**src/rtl/button_pkg.sv**
```systemverilog
// button_pkg: shared state encoding and repeat-counter width helper for the button conditioner
package button_pkg;
  typedef enum logic [1:0] {BTN_IDLE, BTN_PRESS_WAIT, BTN_HELD, BTN_RELEASE_WAIT} btn_state_t;
  function automatic int rpt_w(input int d, input int r);
    return $clog2((d > r ? d : r) + 1);
  endfunction
endpackage

```
**src/rtl/button_conditioner_if.sv**
```systemverilog
// button_conditioner_if: raw key inputs and conditioned level/pulse outputs as one bundle
interface button_conditioner_if #(parameter int N_CH = 4);
  logic [N_CH-1:0] Key;
  logic [N_CH-1:0] Level;
  logic [N_CH-1:0] Press;
  logic [N_CH-1:0] Release;
  modport master (output Key, input Level, Press, Release);
  modport slave (input Key, output Level, Press, Release);
endinterface

```
**src/rtl/button_channel.sv**
```systemverilog
// button_channel: one button's synchroniser, debounce FSM and level/press/release outputs; BUTTON_REPEAT_EN adds auto-repeat
module button_channel
  import button_pkg::*;
#(
  parameter int SYNC_STAGES = 2,
  parameter int DEBOUNCE_CYCLES = 16
`ifdef BUTTON_REPEAT_EN
  , parameter int REPEAT_DELAY = 64,
  parameter int REPEAT_RATE = 16
`endif
) (
  input  logic Clock,
  input  logic Reset,
  input  logic p,
  output logic level,
  output logic press,
  output logic rel
);
  localparam int CW = $clog2(DEBOUNCE_CYCLES);
  localparam logic [CW-1:0] CNT_LAST = CW'(DEBOUNCE_CYCLES - 1);
  logic [SYNC_STAGES-1:0] sync_q, sync_d;
  btn_state_t state_q, state_d;
  logic [CW-1:0] cnt_q, cnt_d, cnt_inc;
  logic level_q, level_d, press_q, press_d, rel_q, rel_d;
  logic s, rpt_hit;
  assign s = sync_q[SYNC_STAGES-1];
`ifdef BUTTON_REPEAT_EN
  localparam int RW = rpt_w(REPEAT_DELAY, REPEAT_RATE);
  logic [RW-1:0] rpt_q, rpt_d, rpt_nx;
  logic first_q, first_d, stay_held;
  // repeat counter: restart on HELD entry, count while staying HELD, freeze elsewhere
  always_comb begin
    stay_held = state_q == BTN_HELD && state_d == BTN_HELD;
    rpt_nx = rpt_q + RW'(1);
    rpt_hit = stay_held && rpt_nx == (first_q ? RW'(REPEAT_DELAY) : RW'(REPEAT_RATE));
    rpt_d = (state_d == BTN_HELD && state_q != BTN_HELD) ? '0 : stay_held ? (rpt_hit ? '0 : rpt_nx) : rpt_q;
    first_d = (state_d == BTN_HELD && state_q != BTN_HELD) ? 1'b1 : rpt_hit ? 1'b0 : first_q;
  end
  // repeat counter registers
  always_ff @(posedge Clock)
    if (Reset) begin
      rpt_q <= '0;
      first_q <= 1'b1;
    end else begin
      rpt_q <= rpt_d;
      first_q <= first_d;
    end
`else
  assign rpt_hit = 1'b0;
`endif
  // synchroniser shift, debounce FSM next state and Moore outputs of the next state
  always_comb begin
    sync_d = {sync_q[SYNC_STAGES-2:0], p};
    cnt_inc = (cnt_q == '1) ? cnt_q : cnt_q + CW'(1);
    state_d = state_q;
    cnt_d = cnt_q;
    case (state_q)
      BTN_IDLE: if (s) begin
        state_d = BTN_PRESS_WAIT;
        cnt_d = CW'(1);
      end
      BTN_PRESS_WAIT: if (!s) begin
        state_d = BTN_IDLE;
        cnt_d = '0;
      end else if (cnt_q == CNT_LAST) state_d = BTN_HELD;
      else cnt_d = cnt_inc;
      BTN_HELD: if (!s) begin
        state_d = BTN_RELEASE_WAIT;
        cnt_d = CW'(1);
      end
      default: if (s) begin
        state_d = BTN_HELD;
        cnt_d = '0;
      end else if (cnt_q == CNT_LAST) state_d = BTN_IDLE;
      else cnt_d = cnt_inc;
    endcase
    level_d = state_d == BTN_HELD || state_d == BTN_RELEASE_WAIT;
    press_d = (state_q == BTN_PRESS_WAIT && state_d == BTN_HELD) || rpt_hit;
    rel_d = state_q == BTN_RELEASE_WAIT && state_d == BTN_IDLE;
  end
  // state, counter, synchroniser and registered output flops
  always_ff @(posedge Clock)
    if (Reset) begin
      sync_q <= '0;
      state_q <= BTN_IDLE;
      cnt_q <= '0;
      level_q <= 1'b0;
      press_q <= 1'b0;
      rel_q <= 1'b0;
    end else begin
      sync_q <= sync_d;
      state_q <= state_d;
      cnt_q <= cnt_d;
      level_q <= level_d;
      press_q <= press_d;
      rel_q <= rel_d;
    end
  assign level = level_q;
  assign press = press_q;
  assign rel = rel_q;
endmodule

```
**src/rtl/button_conditioner.sv**
```systemverilog
// button_conditioner: N_CH independent debounced buttons with level and press/release pulses; BUTTON_REPEAT_EN enables auto-repeat
module button_conditioner
  import button_pkg::*;
#(
  parameter int N_CH = 4,
  parameter int SYNC_STAGES = 2,
  parameter int DEBOUNCE_CYCLES = 16,
  parameter bit ACTIVE_LOW = 1
`ifdef BUTTON_REPEAT_EN
  , parameter int REPEAT_DELAY = 64,
  parameter int REPEAT_RATE = 16
`endif
) (
  input logic Clock,
  input logic Reset,
  button_conditioner_if.slave bus
);
  logic [N_CH-1:0] p, lvl, prs, rls;
  assign p = ACTIVE_LOW ? ~bus.Key : bus.Key;
  for (genvar i = 0; i < N_CH; i++) begin : g_ch
    button_channel #(
      .SYNC_STAGES(SYNC_STAGES),
      .DEBOUNCE_CYCLES(DEBOUNCE_CYCLES)
`ifdef BUTTON_REPEAT_EN
      , .REPEAT_DELAY(REPEAT_DELAY),
      .REPEAT_RATE(REPEAT_RATE)
`endif
    ) u_ch (
      .Clock(Clock),
      .Reset(Reset),
      .p(p[i]),
      .level(lvl[i]),
      .press(prs[i]),
      .rel(rls[i])
    );
  end
  assign bus.Level = lvl;
  assign bus.Press = prs;
  assign bus.Release = rls;
endmodule
```
**src/flat_wrapper.sv**
```systemverilog
// flat-port wrapper written by rule: the top's interface ports become plain ports
module button_conditioner_flat import button_pkg::*;
#(
  parameter int N_CH = 4,
  parameter int SYNC_STAGES = 2,
  parameter int DEBOUNCE_CYCLES = 16,
  parameter bit ACTIVE_LOW = 1

)
  (Clock, Reset, bus_Key, bus_Level, bus_Press, bus_Release);
  button_conditioner_if #(.N_CH(N_CH)) bus_i ();
  input logic Clock;
  input logic Reset;
  input wire logic [$bits(bus_i.Key)-1:0] bus_Key;
  output wire logic [$bits(bus_i.Level)-1:0] bus_Level;
  output wire logic [$bits(bus_i.Press)-1:0] bus_Press;
  output wire logic [$bits(bus_i.Release)-1:0] bus_Release;
  assign bus_i.Key = bus_Key;
  assign bus_Level = bus_i.Level;
  assign bus_Press = bus_i.Press;
  assign bus_Release = bus_i.Release;
  button_conditioner #(.N_CH(N_CH), .SYNC_STAGES(SYNC_STAGES), .DEBOUNCE_CYCLES(DEBOUNCE_CYCLES), .ACTIVE_LOW(ACTIVE_LOW)) u_core (.Clock(Clock), .Reset(Reset), .bus(bus_i));
endmodule
```
**config.mk**
```make
export PLATFORM = ihp-sg13g2
export DESIGN_NAME = button_conditioner_flat
export DESIGN_NICKNAME = d
export VERILOG_FILES = /design/src/rtl/button_pkg.sv /design/src/rtl/button_conditioner_if.sv /design/src/rtl/button_channel.sv /design/src/rtl/button_conditioner.sv /design/src/flat_wrapper.sv
export SDC_FILE = /design/constraint.sdc
export NUM_CORES = 1
export LEC_CHECK = 0
export BUFFER_PORTS_ARGS = -buffer_cell sg13g2_buf_4
export CAP_MARGIN = 5
export CORE_ASPECT_RATIO = 1.2
export CORE_MARGIN = 24
export CORE_UTILIZATION = 57
export CTS_CLUSTER_SIZE = 5
export DETAILED_ROUTE_END_ITERATION = 8
export PLACE_DENSITY = 0.81
export REMOVE_ABC_BUFFERS = 1
export SKIP_CTS_REPAIR_TIMING = 1
export SYNTH_ARGS = -nofsm -noshare
export SYNTH_HDL_FRONTEND = slang
export SYNTH_SLANG_ARGS = --single-unit
```
**constraint.sdc**
```tcl
create_clock -name Clock -period 0.9 [get_ports Clock]
set_input_delay 0.045 -clock Clock [delete_from_list [all_inputs] [get_ports Clock]]
set_output_delay 0.045 -clock Clock [all_outputs]
set_load 0.01 [all_outputs]
```
==> results of run 1 <==
## worst max-delay path, stage by stage, from the launching register on
cell and delay (ns):
dfrbpq_2 0.21, xor2_1 0.14, and2_2 0.16, nand4_1 0.14, a21oi_1 0.11
## cells by family after synthesis
family / Yosys count / share of synthesized area
flip-flops: 40 / 0.589
multiplexers: 4 / 0.0218
buffers and inverters: 33 / 0.0644
AO/OA/AOI/OAI: 33 / 0.0948
other: 1 / 0.00218
AND/OR/NAND/NOR: 78 / 0.210
XOR/XNOR: 4 / 0.0175
## power breakdown
group	internal, mW	switching (mW)
logic	0.0546	0.0664
clock network	0.366	0.360
registers	2.44	0.0131
## layer usage
layer,up-vias,GRT usage
Metal1,790,-
Metal2,591,0.115
Metal3,24,0.0698
Metal5,-,0
Metal4,0,0.00180
## registers in the layout, summed over array words and instances, names as in the netlist
name	cells
u_core.g_ch.u_ch.cnt_q	16
u_core.g_ch.u_ch.state_q	8
u_core.g_ch.u_ch.sync_q	8
u_core.g_ch.u_ch.press	4
u_core.g_ch.u_ch.rel	4
## synthesized netlist by cell type
cell      instances  area share
nand3b_1          1      0.0038
nand2b_1          4       0.011
nand4_1           4       0.013
nor2_2            3      0.0098
and3_1            2      0.0076
a21oi_1          14       0.038
dfrbpq_1         40        0.59
xor2_1            4       0.017
and2_2            3      0.0098
nor3_1            3      0.0082
nand2_1           7       0.015
tiehi             1      0.0022
a22oi_1           9       0.029
buf_1            17       0.037
o21ai_1          10       0.027
nor4_1            8       0.026
inv_1            15       0.025
nand3_1           4       0.011
nor2_1           22       0.048
mux2_1            4       0.022
and2_1            8       0.022
buf_2             1      0.0027
nor2b_1           9       0.025
## stage by stage
stage	cell area, µm²	util
after floorplan	3480	-
after global placement	3880	0.703
after detailed placement	3880	0.703
after CTS	4020	0.727
after global routing	4200	0.760
final	4200	0.760
## worst min path at each step
stage	to
floorplan	u_core.g_ch[0].u_ch.cnt_q[3]
global placement	u_core.g_ch[2].u_ch.sync_q[0]
detailed placement	u_core.g_ch[0].u_ch.sync_q[0]
CTS	u_core.g_ch[0].u_ch.sync_q[0]
global route	u_core.g_ch[0].u_ch.state_q[1]
finish	u_core.g_ch[0].u_ch.state_q[1]
## layout make-up
cell class                      instances  area [µm²]  share of cell area
Clock buffer                            9         131              0.0311
Inverter                               15        81.6              0.0194
Multi-Input combinational cell        119        1170               0.278
Sequential cell                        40        1970               0.470
Tie cell                               40         290              0.0691
Timing Repair Buffer                   51         555               0.132
==> results_dict.tcl, run 1 <==
set metrics [dict create \
    layout_commonest_cell "tiehi" \
    routedWlPerCell_um 18.0 \
    gr-total-overflow 0 \
    drc_errors 0 \
    rsz0062_at_grt "true" \
    yosysUniqueCellTypes 23 \
    area_delta_synth_final_pct 26.3 \
    hpwl_um 3680 \
    synth_area_per_cell_um2 17.2 \
    grt_pass1_wl_um 7880 \
    drt_first_iter_violations 110 \
    power_density_nw_per_um2 785 \
    synth_area_um2 3330 \
    final-setup-viol-count 0 \
    fill_cells 242 \
    ys_warn_count 1 \
    wl_metal4_um 156 \
    skew_ns 0.00380 \
    post-place-ws_ns 0.00380 \
    clk_latency_ns 0.22 \
    crit_path_start_kind "flop" \
    crit_start "u_core.g_ch[2].u_ch.state_q[1]" \
    die_h_um 132 \
    core_area_um2 5520 \
    tns_ns 0 \
    placed_cells 253 \
    hold_viol 0 \
    final_antenna_net_count 0 \
    antenna_cells 0 \
    layout_min_cycle_time_ns 0.888 \
    via_count 1405 \
    rr_endpoint "u_core.g_ch[2].u_ch.cnt_q[3]" \
    tritoncts "built" \
    worstRegToRegCells 4 \
    port_buffers 17 \
    fin_crit_sh 0.987 \
    arrival_ns 0.98 \
    wl_metal3_um 2060 \
    well_tap_count 0 \
    wl_um 4920 \
    hp-class "primary input to flop" \
    initial_core_util 0.602 \
    antenna_found_initial 0 \
    vias_per_cell 5.13 \
    hold_path_depth 3 \
    drv_cap 0 \
    postSynthRegisterBits 40 \
    hold_start "Reset" \
    fmax_mhz 1130 \
    power.total_mw 3.30 \
    finalWeightedCongestion 0.513 \
    drive_gt1_frac 0.186 \
    numCtsBuffers 9 \
    clk_pin_slew_ns 0.04 \
    cts_htree_levels 3 \
    final_cells 274 \
    status "finished, final reports clean" \
    num_io_pins 18 \
    fanout_violations 0 \
    crit_path_end "u_core.g_ch[2].u_ch.cnt_q[3]" \
    track_usage 0.0453 \
    cp_max_fo 6 \
    dieArea_um2 15500 \
    mostFrequentLayoutCells "tiehi, dfrbpq_1, buf_4, buf_1, nor2_1" \
    hold_ws_ns 0.104 \
    drv_slew 0 \
    grt_max_degree 9 \
    wl_metal2_um 2700 \
    highest_layer "Metal4" \
    slew_headroom 0.932 \
    yosysSeqAreaShare 0.589 \
    timing.rr.start "u_core.g_ch[2].u_ch.state_q[1]" \
    cts.path.max_buffers 2 \
    crit_path_end_kind "flop" \
    leakagePower_nw 106 \
    ir_drop_v 0.00509 \
    cp.required_ns 1.00 \
    die_w_um 118 \
    fin_ws_ns 0.0119 \
    rows 21 \
    clock_tree.root_cell "buf_4" \
    synthCells 193 \
    rrSetupSlack_ns 0.01 \
    final_nets 282 \
    tightest_slew_ns 0.170 \
    dr.pass1.iters 4 \
    grt_pass1_vias 1385 \
    crit_type "flop to flop" \
    clock-sinks 40 \
]
Note: power is estimated with default switching activity, not from simulation.
==> run 2: changes to the inputs <==
--- a/config.mk
+++ b/config.mk
@@ -6,13 +6,13 @@
 export NUM_CORES = 1
 export LEC_CHECK = 0
 export BUFFER_PORTS_ARGS = -buffer_cell sg13g2_buf_4
-export CAP_MARGIN = 5
+export CAP_MARGIN = 10
 export CORE_ASPECT_RATIO = 1.2
 export CORE_MARGIN = 24
-export CORE_UTILIZATION = 57
+export CORE_UTILIZATION = 51
 export CTS_CLUSTER_SIZE = 5
 export DETAILED_ROUTE_END_ITERATION = 8
-export PLACE_DENSITY = 0.81
+export PLACE_DENSITY = 0.76
 export REMOVE_ABC_BUFFERS = 1
 export SKIP_CTS_REPAIR_TIMING = 1
 export SYNTH_ARGS = -nofsm -noshare
==> constraint.sdc (replaced) <==
create_clock -name Clock -period 0.8 [get_ports Clock]
set_input_delay 0.04 -clock Clock [delete_from_list [all_inputs] [get_ports Clock]]
set_output_delay 0.04 -clock Clock [all_outputs]
set_load 0.01 [all_outputs]
==> run 2 against run 1 <==
  * Fmax grew 6.1%
  * The run now ends with setup timing unresolved
  * Clock power rose by 13%
  * Design area up 4.6%
  * Total power up 13%
  * Critical path depth up 1
  * Hold slack better by 0.16 ns
  * Critical path type unchanged
  * Sequential cell count did not move
  * Utilization is 4.1 points lower
  * Non-clock buffer count increased by 20
==> results_dict.tcl, run 2 (synthesized netlist as in run 1, its figures left out) <==
set metrics [dict create \
    p_int_mw 3.22 \
    numCtsBuffers 9 \
    clk_pin_slew_ns 0.04 \
    slew_headroom 0.922 \
    critical_path.max_stage_delay_ns 0.19 \
    grt_pass1_wl_um 8010 \
    dieArea_um2 16600 \
    holdPathEnd "u_core.g_ch[2].u_ch.sync_q[1]" \
    routedWlPerCell_um 17.7 \
    rows 22 \
    crit_top_cell "buf_1" \
    crit_path_end_kind "flop" \
    swShare 0.136 \
    core_area_um2 6110 \
    cts_htree_levels 3 \
    hold_viol 0 \
    well_tap_count 0 \
    fmax_mhz 1190 \
    timing.rr.start "u_core.g_ch[0].u_ch.cnt_q[1]" \
    layout_min_cycle_time_ns 0.837 \
    path_cells "and2_2 -> nand4_1 -> buf_1 -> buf_1 -> and2_1" \
    fin_ws_ns -0.0368 \
    cp.required_ns 0.92 \
    gr-total-overflow 0 \
    worst-path-buf-inv 2 \
    arrival_ns 0.95 \
    drc_errors 0 \
    wl_um 5190 \
    drive_gt1_frac 0.204 \
    die_h_um 136 \
    p_sw_mw 0.507 \
    leakagePower_nw 128 \
    crit_path_start_kind "flop" \
    final_antenna_net_count 0 \
    finalWeightedCongestion 0.463 \
    rsz0062_at_grt "true" \
    cp_slowest_cell "nand4_1" \
    hp-class "flop to flop" \
    final_cells 294 \
    clk_latency_ns 0.23 \
    status "finished, violations left" \
    skew_ns 0.00368 \
    antenna_cells 0 \
    final_core_util 0.720 \
    mostFrequentLayoutCells "tiehi, buf_1, dfrbpq_1, buf_4, nor2_1" \
    antenna_found_initial 0 \
    worstRegToRegCells 5 \
    grt_pass1_vias 1448 \
    fill_cells 293 \
    dr.pass1.iters 4 \
    clock-sinks 40 \
    vias_per_cell 5.13 \
    grt_max_degree 9 \
    placed_cells 273 \
    via_count 1507 \
    final_nets 302 \
    power_density_nw_per_um2 848 \
    fin_crit_sh 1.05 \
    drt_first_iter_violations 96 \
    drv_cap 0 \
    tightest_slew_ns 0.197 \
    cts.path.max_buffers 2 \
    regMostFlops "u_core.g_ch.u_ch.cnt_q" \
    track_usage 0.0445 \
    ir_drop_v 0.00814 \
    cp_max_fo 3 \
    fin_area_um2 4390 \
    fanout_violations 0 \
    tritoncts "built" \
    largestRegisters "u_core.g_ch.u_ch.cnt_q: 16 flops, u_core.g_ch.u_ch.state_q: 8 flops, u_core.g_ch.u_ch.sync_q: 8 flops" \
    hpwl_um 3820 \
    initial_core_util 0.545 \
    comb_power_share 0.041 \
    rr_endpoint "u_core.g_ch[0].u_ch.state_q[0]" \
    layout_commonest_cell "tiehi" \
    area_delta_synth_final_pct 32.1 \
    crit_type "flop to flop" \
    rrSetupSlack_ns -0.04 \
    num_io_pins 18 \
    drv_slew 0 \
    seqPwrFrac 0.738 \
    tns_ns -0.125 \
    final-setup-viol-count 7 \
    port_buffers 17 \
    path_delay_family "simple AND/OR/NAND/NOR gates" \
    clkPwrFrac 0.221 \
    largest_reg_flops 16 \
    placed_area_um2 4030 \
    power.total_mw 3.73 \
    violations "setup timing" \
    hold_path_depth 1 \
    die_w_um 122 \
    hold_start "u_core.g_ch[2].u_ch.sync_q[0]" \
    clock_tree.root_cell "buf_4" \
]
[run 2: layer usage]
metal	vias to the layer above	global-route usage	wire length, µm
Metal3	22	0.0691	2060
Metal1	831	-	-
Metal4	0	0	95
Metal5	-	0	0
Metal2	654	0.114	3040
[run 2: area by class of cell]
| cell class | count | area (µm²) | area share |
|---|---|---|---|
| timing repair buffer | 71 | 709 | 0.161 |
| clock buffer | 9 | 131 | 0.0297 |
| sequential | 40 | 1970 | 0.448 |
| multi-input combinational | 119 | 1210 | 0.276 |
| inverter | 15 | 81.6 | 0.0186 |
| tie | 40 | 290 | 0.0661 |
[run 2: worst reg2reg max path, stage delays in order (launching register included)]
cell,delay [ns]
dfrbpq_1,0.18
and2_2,0.10
nand4_1,0.19
buf_1,0.13
buf_1,0.07
and2_1,0.06
[run 2: how the worst max path moves through the flow]
stage / from / endpoint / depth (start not counted)
3_5_place_dp: u_core.g_ch[3].u_ch.cnt_q[1] / u_core.g_ch[3].u_ch.state_q[1] / 4
6_report: u_core.g_ch[0].u_ch.cnt_q[1] / u_core.g_ch[0].u_ch.state_q[0] / 5
4_1_cts: u_core.g_ch[3].u_ch.cnt_q[1] / u_core.g_ch[3].u_ch.state_q[1] / 4
2_1_floorplan: u_core.g_ch[2].u_ch.state_q[1] / u_core.g_ch[2].u_ch.cnt_q[3] / 4
5_1_grt: u_core.g_ch[0].u_ch.cnt_q[0] / u_core.g_ch[0].u_ch.state_q[0] / 5
3_3_place_gp: u_core.g_ch[3].u_ch.cnt_q[0] / u_core.g_ch[3].u_ch.state_q[1] / 4
[run 2: stage by stage]
| step | setup slack (ns) | hold WS [ns] |
|---|---|---|
| 2_1_floorplan | -0.0664 | 0.0927 |
| 3_3_place_gp | -0.0462 | 0.169 |
| 3_5_place_dp | -0.0552 | 0.171 |
| 4_1_cts | -0.0793 | -0.0656 |
| 5_1_grt | -0.106 | 0.278 |
| 6_report | -0.0368 | 0.266 |
[run 2: power by group through the flow]
stage          clock (mW)  combinational, mW  sequential [mW]
3_5_place_dp            0              0.124             2.78
2_1_floorplan           0             0.0597             2.78
6_report            0.823              0.154             2.75
3_3_place_gp            0              0.122             2.78
5_1_grt             0.931              0.174             2.75
4_1_cts             0.854              0.125             2.75
